## src/rtl/gate_test_sequencer.sv

```systemverilog
`default_nettype none
// ============================================================================
// Module   : gate_test_sequencer
// Purpose  : Walks a 2-input gate through vectors 00,01,10,11 and compares
//            each settled output against a latched expected truth table.
// Revision : 1.0  initial release
// ============================================================================
module gate_test_sequencer #(
  parameter int SETTLE_CYCLES = 2
) (
  input  logic       clk,
  input  logic       rst_n,
  input  logic       start,
  input  logic       abort,
  input  logic [3:0] exp_tt,
  input  logic       gate_out,
  output logic       gate_a,
  output logic       gate_b,
  output logic       busy,
  output logic       done,
  output logic       pass,
  output logic [3:0] fail_mask
);

  typedef enum logic [1:0] {
    ST_IDLE   = 2'd0,
    ST_SETTLE = 2'd1,
    ST_SAMPLE = 2'd2,
    ST_DONE   = 2'd3
  } state_t;

  localparam logic [7:0] c_settle_load = 8'(SETTLE_CYCLES);

  state_t     r_state,      w_state;
  logic [1:0] r_vec_idx,    w_vec_idx;
  logic [7:0] r_settle_cnt, w_settle_cnt;
  logic [3:0] r_exp_tt,     w_exp_tt;
  logic       r_gate_a,     w_gate_a;
  logic       r_gate_b,     w_gate_b;
  logic       r_pass,       w_pass;
  logic [3:0] r_fail_mask,  w_fail_mask;

  logic [1:0] w_vec_inc;
  logic [3:0] w_vec_bit;
  logic       w_mismatch;
  logic [3:0] w_mask_upd;

  assign w_vec_inc  = r_vec_idx + 2'd1;
  assign w_vec_bit  = 4'b0001 << r_vec_idx;
  assign w_mismatch = (gate_out != r_exp_tt[r_vec_idx]);
  // Mask including the vector being sampled this cycle, so DONE sees the final result
  assign w_mask_upd = w_mismatch ? (r_fail_mask | w_vec_bit) : r_fail_mask;

  always_ff @(posedge clk or negedge rst_n) begin
    if (!rst_n) begin
      r_state      <= ST_IDLE;
      r_vec_idx    <= 2'd0;
      r_settle_cnt <= 8'd0;
      r_exp_tt     <= 4'd0;
      r_gate_a     <= 1'b0;
      r_gate_b     <= 1'b0;
      r_pass       <= 1'b0;
      r_fail_mask  <= 4'd0;
    end else begin
      r_state      <= w_state;
      r_vec_idx    <= w_vec_idx;
      r_settle_cnt <= w_settle_cnt;
      r_exp_tt     <= w_exp_tt;
      r_gate_a     <= w_gate_a;
      r_gate_b     <= w_gate_b;
      r_pass       <= w_pass;
      r_fail_mask  <= w_fail_mask;
    end
  end

  always_comb begin
    w_state      = r_state;
    w_vec_idx    = r_vec_idx;
    w_settle_cnt = r_settle_cnt;
    w_exp_tt     = r_exp_tt;
    w_gate_a     = r_gate_a;
    w_gate_b     = r_gate_b;
    w_pass       = r_pass;
    w_fail_mask  = r_fail_mask;

    if (abort) begin
      // Abort wins everywhere, including over a simultaneous start in IDLE
      w_state      = ST_IDLE;
      w_vec_idx    = 2'd0;
      w_settle_cnt = 8'd0;
      w_gate_a     = 1'b0;
      w_gate_b     = 1'b0;
      w_pass       = 1'b0;
      w_fail_mask  = 4'd0;
    end else begin
      case (r_state)
        ST_IDLE: begin
          if (start) begin
            w_state      = ST_SETTLE;
            w_exp_tt     = exp_tt;
            w_pass       = 1'b0;
            w_fail_mask  = 4'd0;
            w_vec_idx    = 2'd0;
            w_gate_a     = 1'b0;
            w_gate_b     = 1'b0;
            w_settle_cnt = c_settle_load;
          end
        end
        ST_SETTLE: begin
          if (r_settle_cnt == 8'd0) begin
            w_state = ST_SAMPLE;
          end else begin
            w_settle_cnt = r_settle_cnt - 8'd1;
          end
        end
        ST_SAMPLE: begin
          w_fail_mask = w_mask_upd;
          if (r_vec_idx == 2'd3) begin
            w_state  = ST_DONE;
            w_pass   = (w_mask_upd == 4'd0);
            w_gate_a = 1'b0;
            w_gate_b = 1'b0;
          end else begin
            w_state      = ST_SETTLE;
            w_vec_idx    = w_vec_inc;
            w_gate_a     = w_vec_inc[1];
            w_gate_b     = w_vec_inc[0];
            w_settle_cnt = c_settle_load;
          end
        end
        ST_DONE: begin
          w_state = ST_IDLE;
        end
        default: begin
          w_state = ST_IDLE;
        end
      endcase
    end
  end

  assign gate_a    = r_gate_a;
  assign gate_b    = r_gate_b;
  assign busy      = (r_state != ST_IDLE);
  assign done      = (r_state == ST_DONE);
  assign pass      = r_pass;
  assign fail_mask = r_fail_mask;

endmodule
`default_nettype wire

```

## config.mk

```make
export PLATFORM = asap7
export DESIGN_NAME = gate_test_sequencer
export DESIGN_NICKNAME = d
export VERILOG_FILES = /design/src/rtl/gate_test_sequencer.sv
export SDC_FILE = /design/constraint.sdc
export NUM_CORES = 1
export LEC_CHECK = 0
export BUFFER_PORTS_ARGS = -buffer_cell BUFx2_ASAP7_75t_R
export CAP_MARGIN = 40
export CORE_MARGIN = 1.5
export CORE_UTILIZATION = 45
export CORNER = WC
export DETAILED_ROUTE_END_ITERATION = 8
export PLACE_DENSITY = 0.65
export SYNTH_ARGS = -nofsm -noshare
export SYNTH_HDL_FRONTEND = slang
export SYNTH_SLANG_ARGS = --single-unit
```

## constraint.sdc

```tcl
# times in ps, capacitances in fF
create_clock -name clk -period 400 [get_ports clk]
set_input_delay 80 -clock clk [delete_from_list [all_inputs] [get_ports clk]]
set_output_delay 80 -clock clk [all_outputs]
set_load 5 [all_outputs]
```

Word-level counts from Yosys, hierarchy flattened
Cells that the tools add are included.
Word-level totals
  flip-flop bits (word level): 23
  bits of input ports: 9
  output and inout bits: 9
  logic and storage cells: 66
Cells by class
  add/sub/neg operators: 2
  $lt $le $gt $ge: 1
  equal/unequal tests: 10
  shifts and indexed selects: 1
  multiplexer cells: 30
  bitwise gates (word level): 2
  reductions and logical operators: 12
Operators with widths (number)
  8-bit 2-to-1 mux: 4
  8-bit one-hot mux with 3 select lines: 1
  3-bit != test (second input constant): 5
  2-bit 2-to-1 mux: 7
  4-bit 2-to-1 mux: 3
  3-bit AND reduction: 3
  8-bit zero test: 1
  1-bit 2-to-1 mux: 8
  2-bit one-hot mux with 4 select lines: 1
  4-bit one-hot mux with 2 select lines: 1
  8-bit by 1-bit subtractor with 8-bit output (second input constant): 1
  2-bit == test (second input constant): 3
  1-bit one-hot mux with 2 select lines: 3
  4-bit zero test: 1
  4-bit OR: 1
  2-bit one-hot mux with 2 select lines: 1
  2-bit AND reduction: 2
  4-bit AND reduction: 1
  4-bit nonzero test: 1
  1-bit by 2-bit << shifter with 4-bit output (first input constant): 1
  2-bit by 3-bit less-than comparator with 1-bit output (second input constant): 1
  3-bit nonzero test: 1
  2-bit by 1-bit adder with 2-bit output (second input constant): 1
  1-bit binary-select mux with 2-bit select: 1
  other kinds (5): 5

Longest topological paths before layout
Gate-level depths: netlist of the first run.
  depth after elaboration: 8
  mapped depth: 7
  gate-level depth less buffers: 5

Worst setup path before layout of the first run
Ideal clock, no wire load.
  kind: reg-to-reg
  from: register r_settle_cnt[0]
  to: register r_state[1]
  data arrival time: 361.4 ps
  path slack: 4.2 ps
  stages on the path, launching flop included: 7
  path buffers: 1
  clock period less this slack: 395.8 ps
  path through: DFFASRHQNx1 -> AND4x2 -> NAND2x1 -> AO221x1 -> BUFx6f -> OA22x2 -> NOR2x2
On the way
  longest elaborated chain between the ends: 3
Ends and longest elaborated chain
  start: declaration: RTL line 36  | logic [7:0] r_settle_cnt, w_settle_cnt;
  start signal: assignment: RTL line 67  | r_settle_cnt <= w_settle_cnt;
  8-bit zero test: RTL line 110  | if (r_settle_cnt == 8'd0) begin
  3-bit != test (no line)
  2-bit AND reduction (no line)
  end signal: assignment: RTL line 65  | r_state <= w_state;
  end: declaration: RTL line 34  | state_t r_state, w_state;
Every way passes these cells.
A chain may end at the register's enable or synchronous reset.

Worst setup path after layout of the first run
  from: register r_state[1]
  to: register r_settle_cnt[5]
On the way
  longest elaborated chain between the ends: 3
  elaborated cells between the ends (all ways): 10
Ends and longest elaborated chain
  2-bit by 1-bit == test with 1-bit output, or another cell as far along: RTL line 96  | case (r_state)
  3-bit != test (no line), or another cell as far along
  4-bit AND reduction (no line) / 8-bit 2-to-1 mux (equally long branches)
Several ways; a longest one is shown, not always the timed one.

==> results of run 1 <==
[repair_timing]
item | in CTS | in global routing
resized for setup | 1 | 0
setup buffers | 4 | 0
endpoints found under the setup margin | 9 | 0
[critical path, stage by stage, from the launching register on]
cell and delay, ps:
DFFASRHQNx1 105, BUFx3 41, OR3x1 55, AO221x2 81
BUFx6f 42, AOI21x1 17, AO21x1 25
[flip-flops by register name, indices dropped and copies added, names as in the netlist]
name / flops
r_settle_cnt: 8
fail_mask: 4
r_exp_tt: 4
r_state: 2
r_vec_idx: 2
gate_a: 1
gate_b: 1
pass: 1
[routing by layer]
metal | vias to the layer above | share of wire
M4 | 14 | 0.052
M7 | - | 0
M6 | 0 | 0
M5 | 0 | 0.032
M1 | 527 | -
M2 | 735 | 0.37
M3 | 49 | 0.55
[cell usage in the layout (no fill, tap or decap)]
cell,count
AO22x2,1
OR2x2,2
BUFx10,1
AND3x1,5
INVx1,13
AND4x1,2
AO32x1,4
NAND2x1,8
AO221x2,1
NOR2x1,11
NOR2x2,1
BUFx2,35
XNOR2x2,1
AOI21x1,4
OA22x2,1
INVx2,3
OR3x1,4
OA21x2,6
BUFx3,5
OAI22x1,3
AND2x2,3
AND5x1,1
TIEHIx1,23
OA211x2,2
AO21x1,14
BUFx6f,1
AND4x2,2
OAI21x1,4
XOR2x2,1
DFFASRHQNx1,23
[cells by family after synthesis]
| kind of cell | count (synthesis) | synth area share |
|---|---|---|
| and+or+nand+nor | 39 | 0.1923 |
| buffers and inverters | 25 | 0.08757 |
| other | 1 | 0.002346 |
| xor gates and xnor gates | 2 | 0.01720 |
| DFF | 23 | 0.4676 |
| AOI/OAI and AO/OA | 40 | 0.2330 |
[power groups by stage]
stage	registers, mW	logic (mW)	clock network [mW]
2_1_floorplan	0.0437	0.0272	0
3_3_place_gp	0.0431	0.0357	0
3_5_place_dp	0.0433	0.0360	0
4_1_cts	0.0417	0.0374	0.0312
5_1_grt	0.0419	0.0392	0.0326
6_report	0.0417	0.0375	0.0309
[area by class of cell]
type	count	area, sq um	area share
timing repair buffer	38	2.916	0.1245
multi-input combinational	81	8.267	0.3531
sequential	23	8.719	0.3724
tie	23	1.006	0.04296
clock buffer	4	0.4228	0.01806
tap	46	1.341	0.05729
inverter	16	0.7436	0.03176
[worst max path at each step]
stage                     cells after the start         endpoint       startpoint  slack [ps]
after floorplan                               6       r_state[1]  r_settle_cnt[0]           4
after detailed placement                      5  r_settle_cnt[2]     r_vec_idx[1]        -0.3
after CTS                                     6  r_settle_cnt[5]       r_state[1]          11
final                                         6  r_settle_cnt[5]       r_state[1]           8
after global placement                        5  r_settle_cnt[5]     r_vec_idx[1]           4
after global routing                          6  r_settle_cnt[5]       r_state[1]         0.8
[per-stage QoR]
step	setup TNS [ps]	cells	area [sq um]	util
floorplan	0	152	19.61	-
global placement	0	223	22.64	0.5722
detailed placement	-0.2835	223	22.64	0.5722
CTS	0	231	23.42	0.5917
global route	0	231	23.42	0.5917
finish	0	231	23.42	0.5917
==> impl_metrics.toml, run 1 <==
[outcome]
status = "complete, no violations"

[die]
fp.dieArea_sq_um = 89.06
num_rows = 23
core_area_sq_um = 39.57
io_pins = 18
die_y_um = 9.437
start_util = 0.4713
die_w_um = 9.437

[final_layout]
fill_cells = 229
antenna_cells = 0
final_nets = 195
layout-drive-gt1-share = 0.3568
syn_to_final_growth_pct = 25.57

[worst_setup_path]
worstPathMaxFanout = 7
regToRegStartpoint = "r_state[1]"
rr_worst_depth = 6
crit_path_end_kind = "flop"
startpoint_type = "flop"
cp.arrival_ps = 440
cp.required_ps = 448
r2r_slack_ps = 8
regToRegEndpoint = "r_settle_cnt[5]"
crit_type = "reg2reg"

[timing]
worstMarginPinSlew_ps = 161.7
setup_ws_ps = 7.764
setup_viol = 0
clock-skew-final_ps = 7.576
timing.fmax_ghz = 2.549
holdWs_ps = 20.35
final-hold-violation-count = 0
slew_viol_final = 0
rsz0062_at_grt = "false"
period_needed_ps = 392.2
slew_headroom = 0.4947
post-route-period-util = 0.9806

[synthesis]
synth_most_common_cell = "DFFASRHQNx1"
synth-seq-area-share = 0.4676
postSynthCellCount = 130
yosysTopAreaCell = "DFFASRHQNx1"
async_flop_share = 1.000
ys.flop_type = "DFFASRHQNx1"
syn_area_sq_um = 18.65
synth.avg_cell_area_sq_um = 0.1434
ys_ff_latch = 23
yosys_warnings = 1
synth.distinct_cells = 29
synth_area_leaders = "DFFASRHQNx1, AO21x1, NOR2x1"
yosys.area.top_type_share = 0.4676
synth_common_cells = "DFFASRHQNx1, AO21x1, INVx1"

[power]
p_comb_frac = 0.340
netSwitchingFraction = 0.3549
p_seq_frac = 0.378
p_per_area_mw_per_mm2 = 4700
p_sw_uw = 39.06
irDropWorstVdd_uv = 1677
pwr-share-clk = 0.281
internal_power_uw = 70.76
power.leakage_nw = 238.1
power.total_uw = 110.1

[routing]
wl_um = 345
route.m4.wl_um = 18
drt-pass1-iter-count = 3
route.m3.wl_um = 189
remaining_drc_errors = 0
antenna_left = 0
drt_iter0_markers = 38
routedWlPerCell_um = 1.494
drt-m2-wl_um = 126
vias_per_cell = 5.736
dr_total_vias = 1325

[global_routing]
grt_util_all_layers = 0.04962
grt_max_degree = 24
grt-ovfl-total = 0
grt_pass1_wl_um = 569
grt_pass1_vias = 1303
gr-usage-m3 = 0.1125
m4_usage = 0.01240
grt.m2_usage = 0.09660
top_usage_layer = "M3"

[clock_network]
hold_buffers = 0
cts_tree = "done"
cts_root_buf = "BUFx2"
clk_latency_ps = 73
cts_buffer_depth = 2
clk_pin_slew_worst_paths_ps = 64
cts.sinks = 23
numCtsBuffers = 3
htreeDepth = 1

[place]
numPortBuffers = 17
gp_congestion = 0.4765
dp_slack_ps = -0.2835
dpl.hpwl_um = 264.5

[worst_hold_path]
hp-class = "in2async"

[job]
drv_cap = 0
Power figures use the tool's default switching activity.
==> run 2, diff against run 1 <==
--- a/config.mk
+++ b/config.mk
@@ -12,6 +12,7 @@
 export CORNER = WC
 export DETAILED_ROUTE_END_ITERATION = 8
 export PLACE_DENSITY = 0.65
+export SETUP_SLACK_MARGIN = 30.0
 export SYNTH_ARGS = -nofsm -noshare
 export SYNTH_HDL_FRONTEND = slang
 export SYNTH_SLANG_ARGS = --single-unit
==> run 2 against run 1 <==
Total power rose by 1.0%. Worst setup slack improved by 13 ps. Non-clock buffer count did not move. Clock power barely moved. Maximum frequency rose by 3.5%. Combinational power rose by 3%. Clock skew rose by 0.26 ps. Highest routed layer unchanged. Global-route usage barely moved. Flip-flop and latch count did not move.
==> impl_metrics.toml, run 2 (synthesis results as in run 1) <==
[outcome]
status = "complete, no violations"

[place]
dp_slack_ps = 6.243
gp_congestion = 0.4861
numPortBuffers = 17
dpl.hpwl_um = 267.2

[routing]
vias_per_cell = 5.857
antenna_left = 0
drt-m2-wl_um = 121
wl_um = 340
route.m4.wl_um = 19
routedWlPerCell_um = 1.472
drt_iter0_markers = 19
route.m3.wl_um = 188
maxUsedRoutingLayer = "M5"
drt-pass1-iter-count = 2
remaining_drc_errors = 0
dr_total_vias = 1353

[global_routing]
grt_pass1_wl_um = 580
grt_max_degree = 24
grt-ovfl-total = 0
grt_pass1_vias = 1356
grt_util_all_layers = 0.04958

[die]
fp.dieArea_sq_um = 89.06
die_y_um = 9.437
die_w_um = 9.437
io_pins = 18
core_area_sq_um = 39.57
start_util = 0.4713
num_rows = 23

[worst_setup_path]
startpoint_type = "flop"
crit_type = "reg2out"
cp.required_ps = 320
crit_path_end_kind = "output port"
crit_path_top_delay_cell = "DFFASRHQNx1"
worstPathMaxFanout = 4
crit_chain = "BUFx3 -> NAND2x1 -> BUFx3"
cp.arrival_ps = 299
crit_top_cell = "BUFx3"
slowest_delay_ps = 126

[final_layout]
syn_to_final_growth_pct = 26.58
final_common_cell = "BUFx2"
antenna_cells = 0
layout-drive-gt1-share = 0.3730
largest_reg_flops = 8
final_nets = 195
top_register = "r_settle_cnt"
layout_common_cells = "BUFx2, DFFASRHQNx1, TIEHIx1"

[clock_network]
clk_pin_slew_worst_paths_ps = 64
clk_latency_ps = 72
cts_root_buf = "BUFx2"
cts_tree = "done"
cts.sinks = 23
cts_buffer_depth = 2
hold_buffers = 0
numCtsBuffers = 3
htreeDepth = 1

[power]
p_per_area_mw_per_mm2 = 4710
irDropWorstVdd_uv = 1669
power.total_uw = 111.2
power.leakage_nw = 244.5

[timing]
setup_viol = 0
period_needed_ps = 379.1
worstMarginPinSlew_ps = 151.2
slew_viol_final = 0
clock-skew-final_ps = 7.831
setup_ws_ps = 20.92
holdWs_ps = 17.87
final-hold-violation-count = 0
rsz0062_at_grt = "true"
setup_tns_ps = 0
slew_headroom = 0.5274
post-route-period-util = 0.9477
timing.fmax_ghz = 2.638

[job]
drv_cap = 0

[worst_hold_path]
hp-class = "in2reg"
==> run 2: cell count changes in the layout (fill, tap and decap cells not counted) <==
cell / before / now
AND3x1: 5 / 4
AND3x2: 0 / 1
BUFx2: 35 / 32
BUFx3: 5 / 7
BUFx6f: 1 / 2
NOR2x1: 11 / 10
NOR2x2: 1 / 2
OR3x1: 4 / 3
OR3x2: 0 / 1
==> run 2: stage by stage <==
| stage | util | cells | cell area (sq um) |
|---|---|---|---|
| 6_report | 0.5965 | 231 | 23.61 |
| 5_1_grt | 0.5965 | 231 | 23.61 |
| 4_1_cts | 0.5921 | 230 | 23.43 |
| 3_5_place_dp | 0.5663 | 221 | 22.41 |
| 3_3_place_gp | 0.5663 | 221 | 22.41 |
| 2_1_floorplan | - | 152 | 19.67 |
==> run 2: power by group <==
group          leakage [nW]  total [mW]  switching (mW)  internal (mW)
sequential             44.8      0.0416         0.00272         0.0389
clock                  7.07      0.0308          0.0165         0.0143
combinational           193      0.0388          0.0201         0.0185
==> run 2: worst paths after layout <==
kind / startpoint / endpoint / slack [ps] / cells after the start
worst min register to register: pass / pass / 81 / 1
worst min-delay path: abort / r_state[1] / 18 / 2
min in group asynchronous: rst_n / fail_mask[0] / 18 / 1
worst max-delay path: r_state[1] / busy / 21 / 3
max in group asynchronous: rst_n / r_settle_cnt[5] / 340 / 1
worst max register to register: r_state[1] / r_settle_cnt[4] / 26 / 6
==> run 2: area by class of cell <==
class	instances	area, sq um
sequential	23	8.719
tie	23	1.006
timing repair buffer	38	3.018
inverter	16	0.7436
tap	46	1.341
fill	219	15.97
multi-input combinational	81	8.354
clock buffer	4	0.4228
==> run 2: worst max-delay path, delay by kind of cell (launching register included) <==
family | cells | cell delay [ps]
buf+inv | 2 | 83
flops | 1 | 126
simple gates | 1 | 16
==> run 2: metal layers <==
layer / vias up / GRT usage
M7: - / 0
M6: 0 / 0
M5: 0 / 0.01524
M4: 11 / 0.01011
M3: 45 / 0.1153
M2: 770 / 0.09665
M1: 527 / -
==> run 2: what timing repair did <==
action | CTS | global route
pin swaps | 3 | 9
setup endpoints to repair | 13 | 14
cloned | 0 | 0
setup buffers | 5 | 1
gates resized for setup | 8 | 3
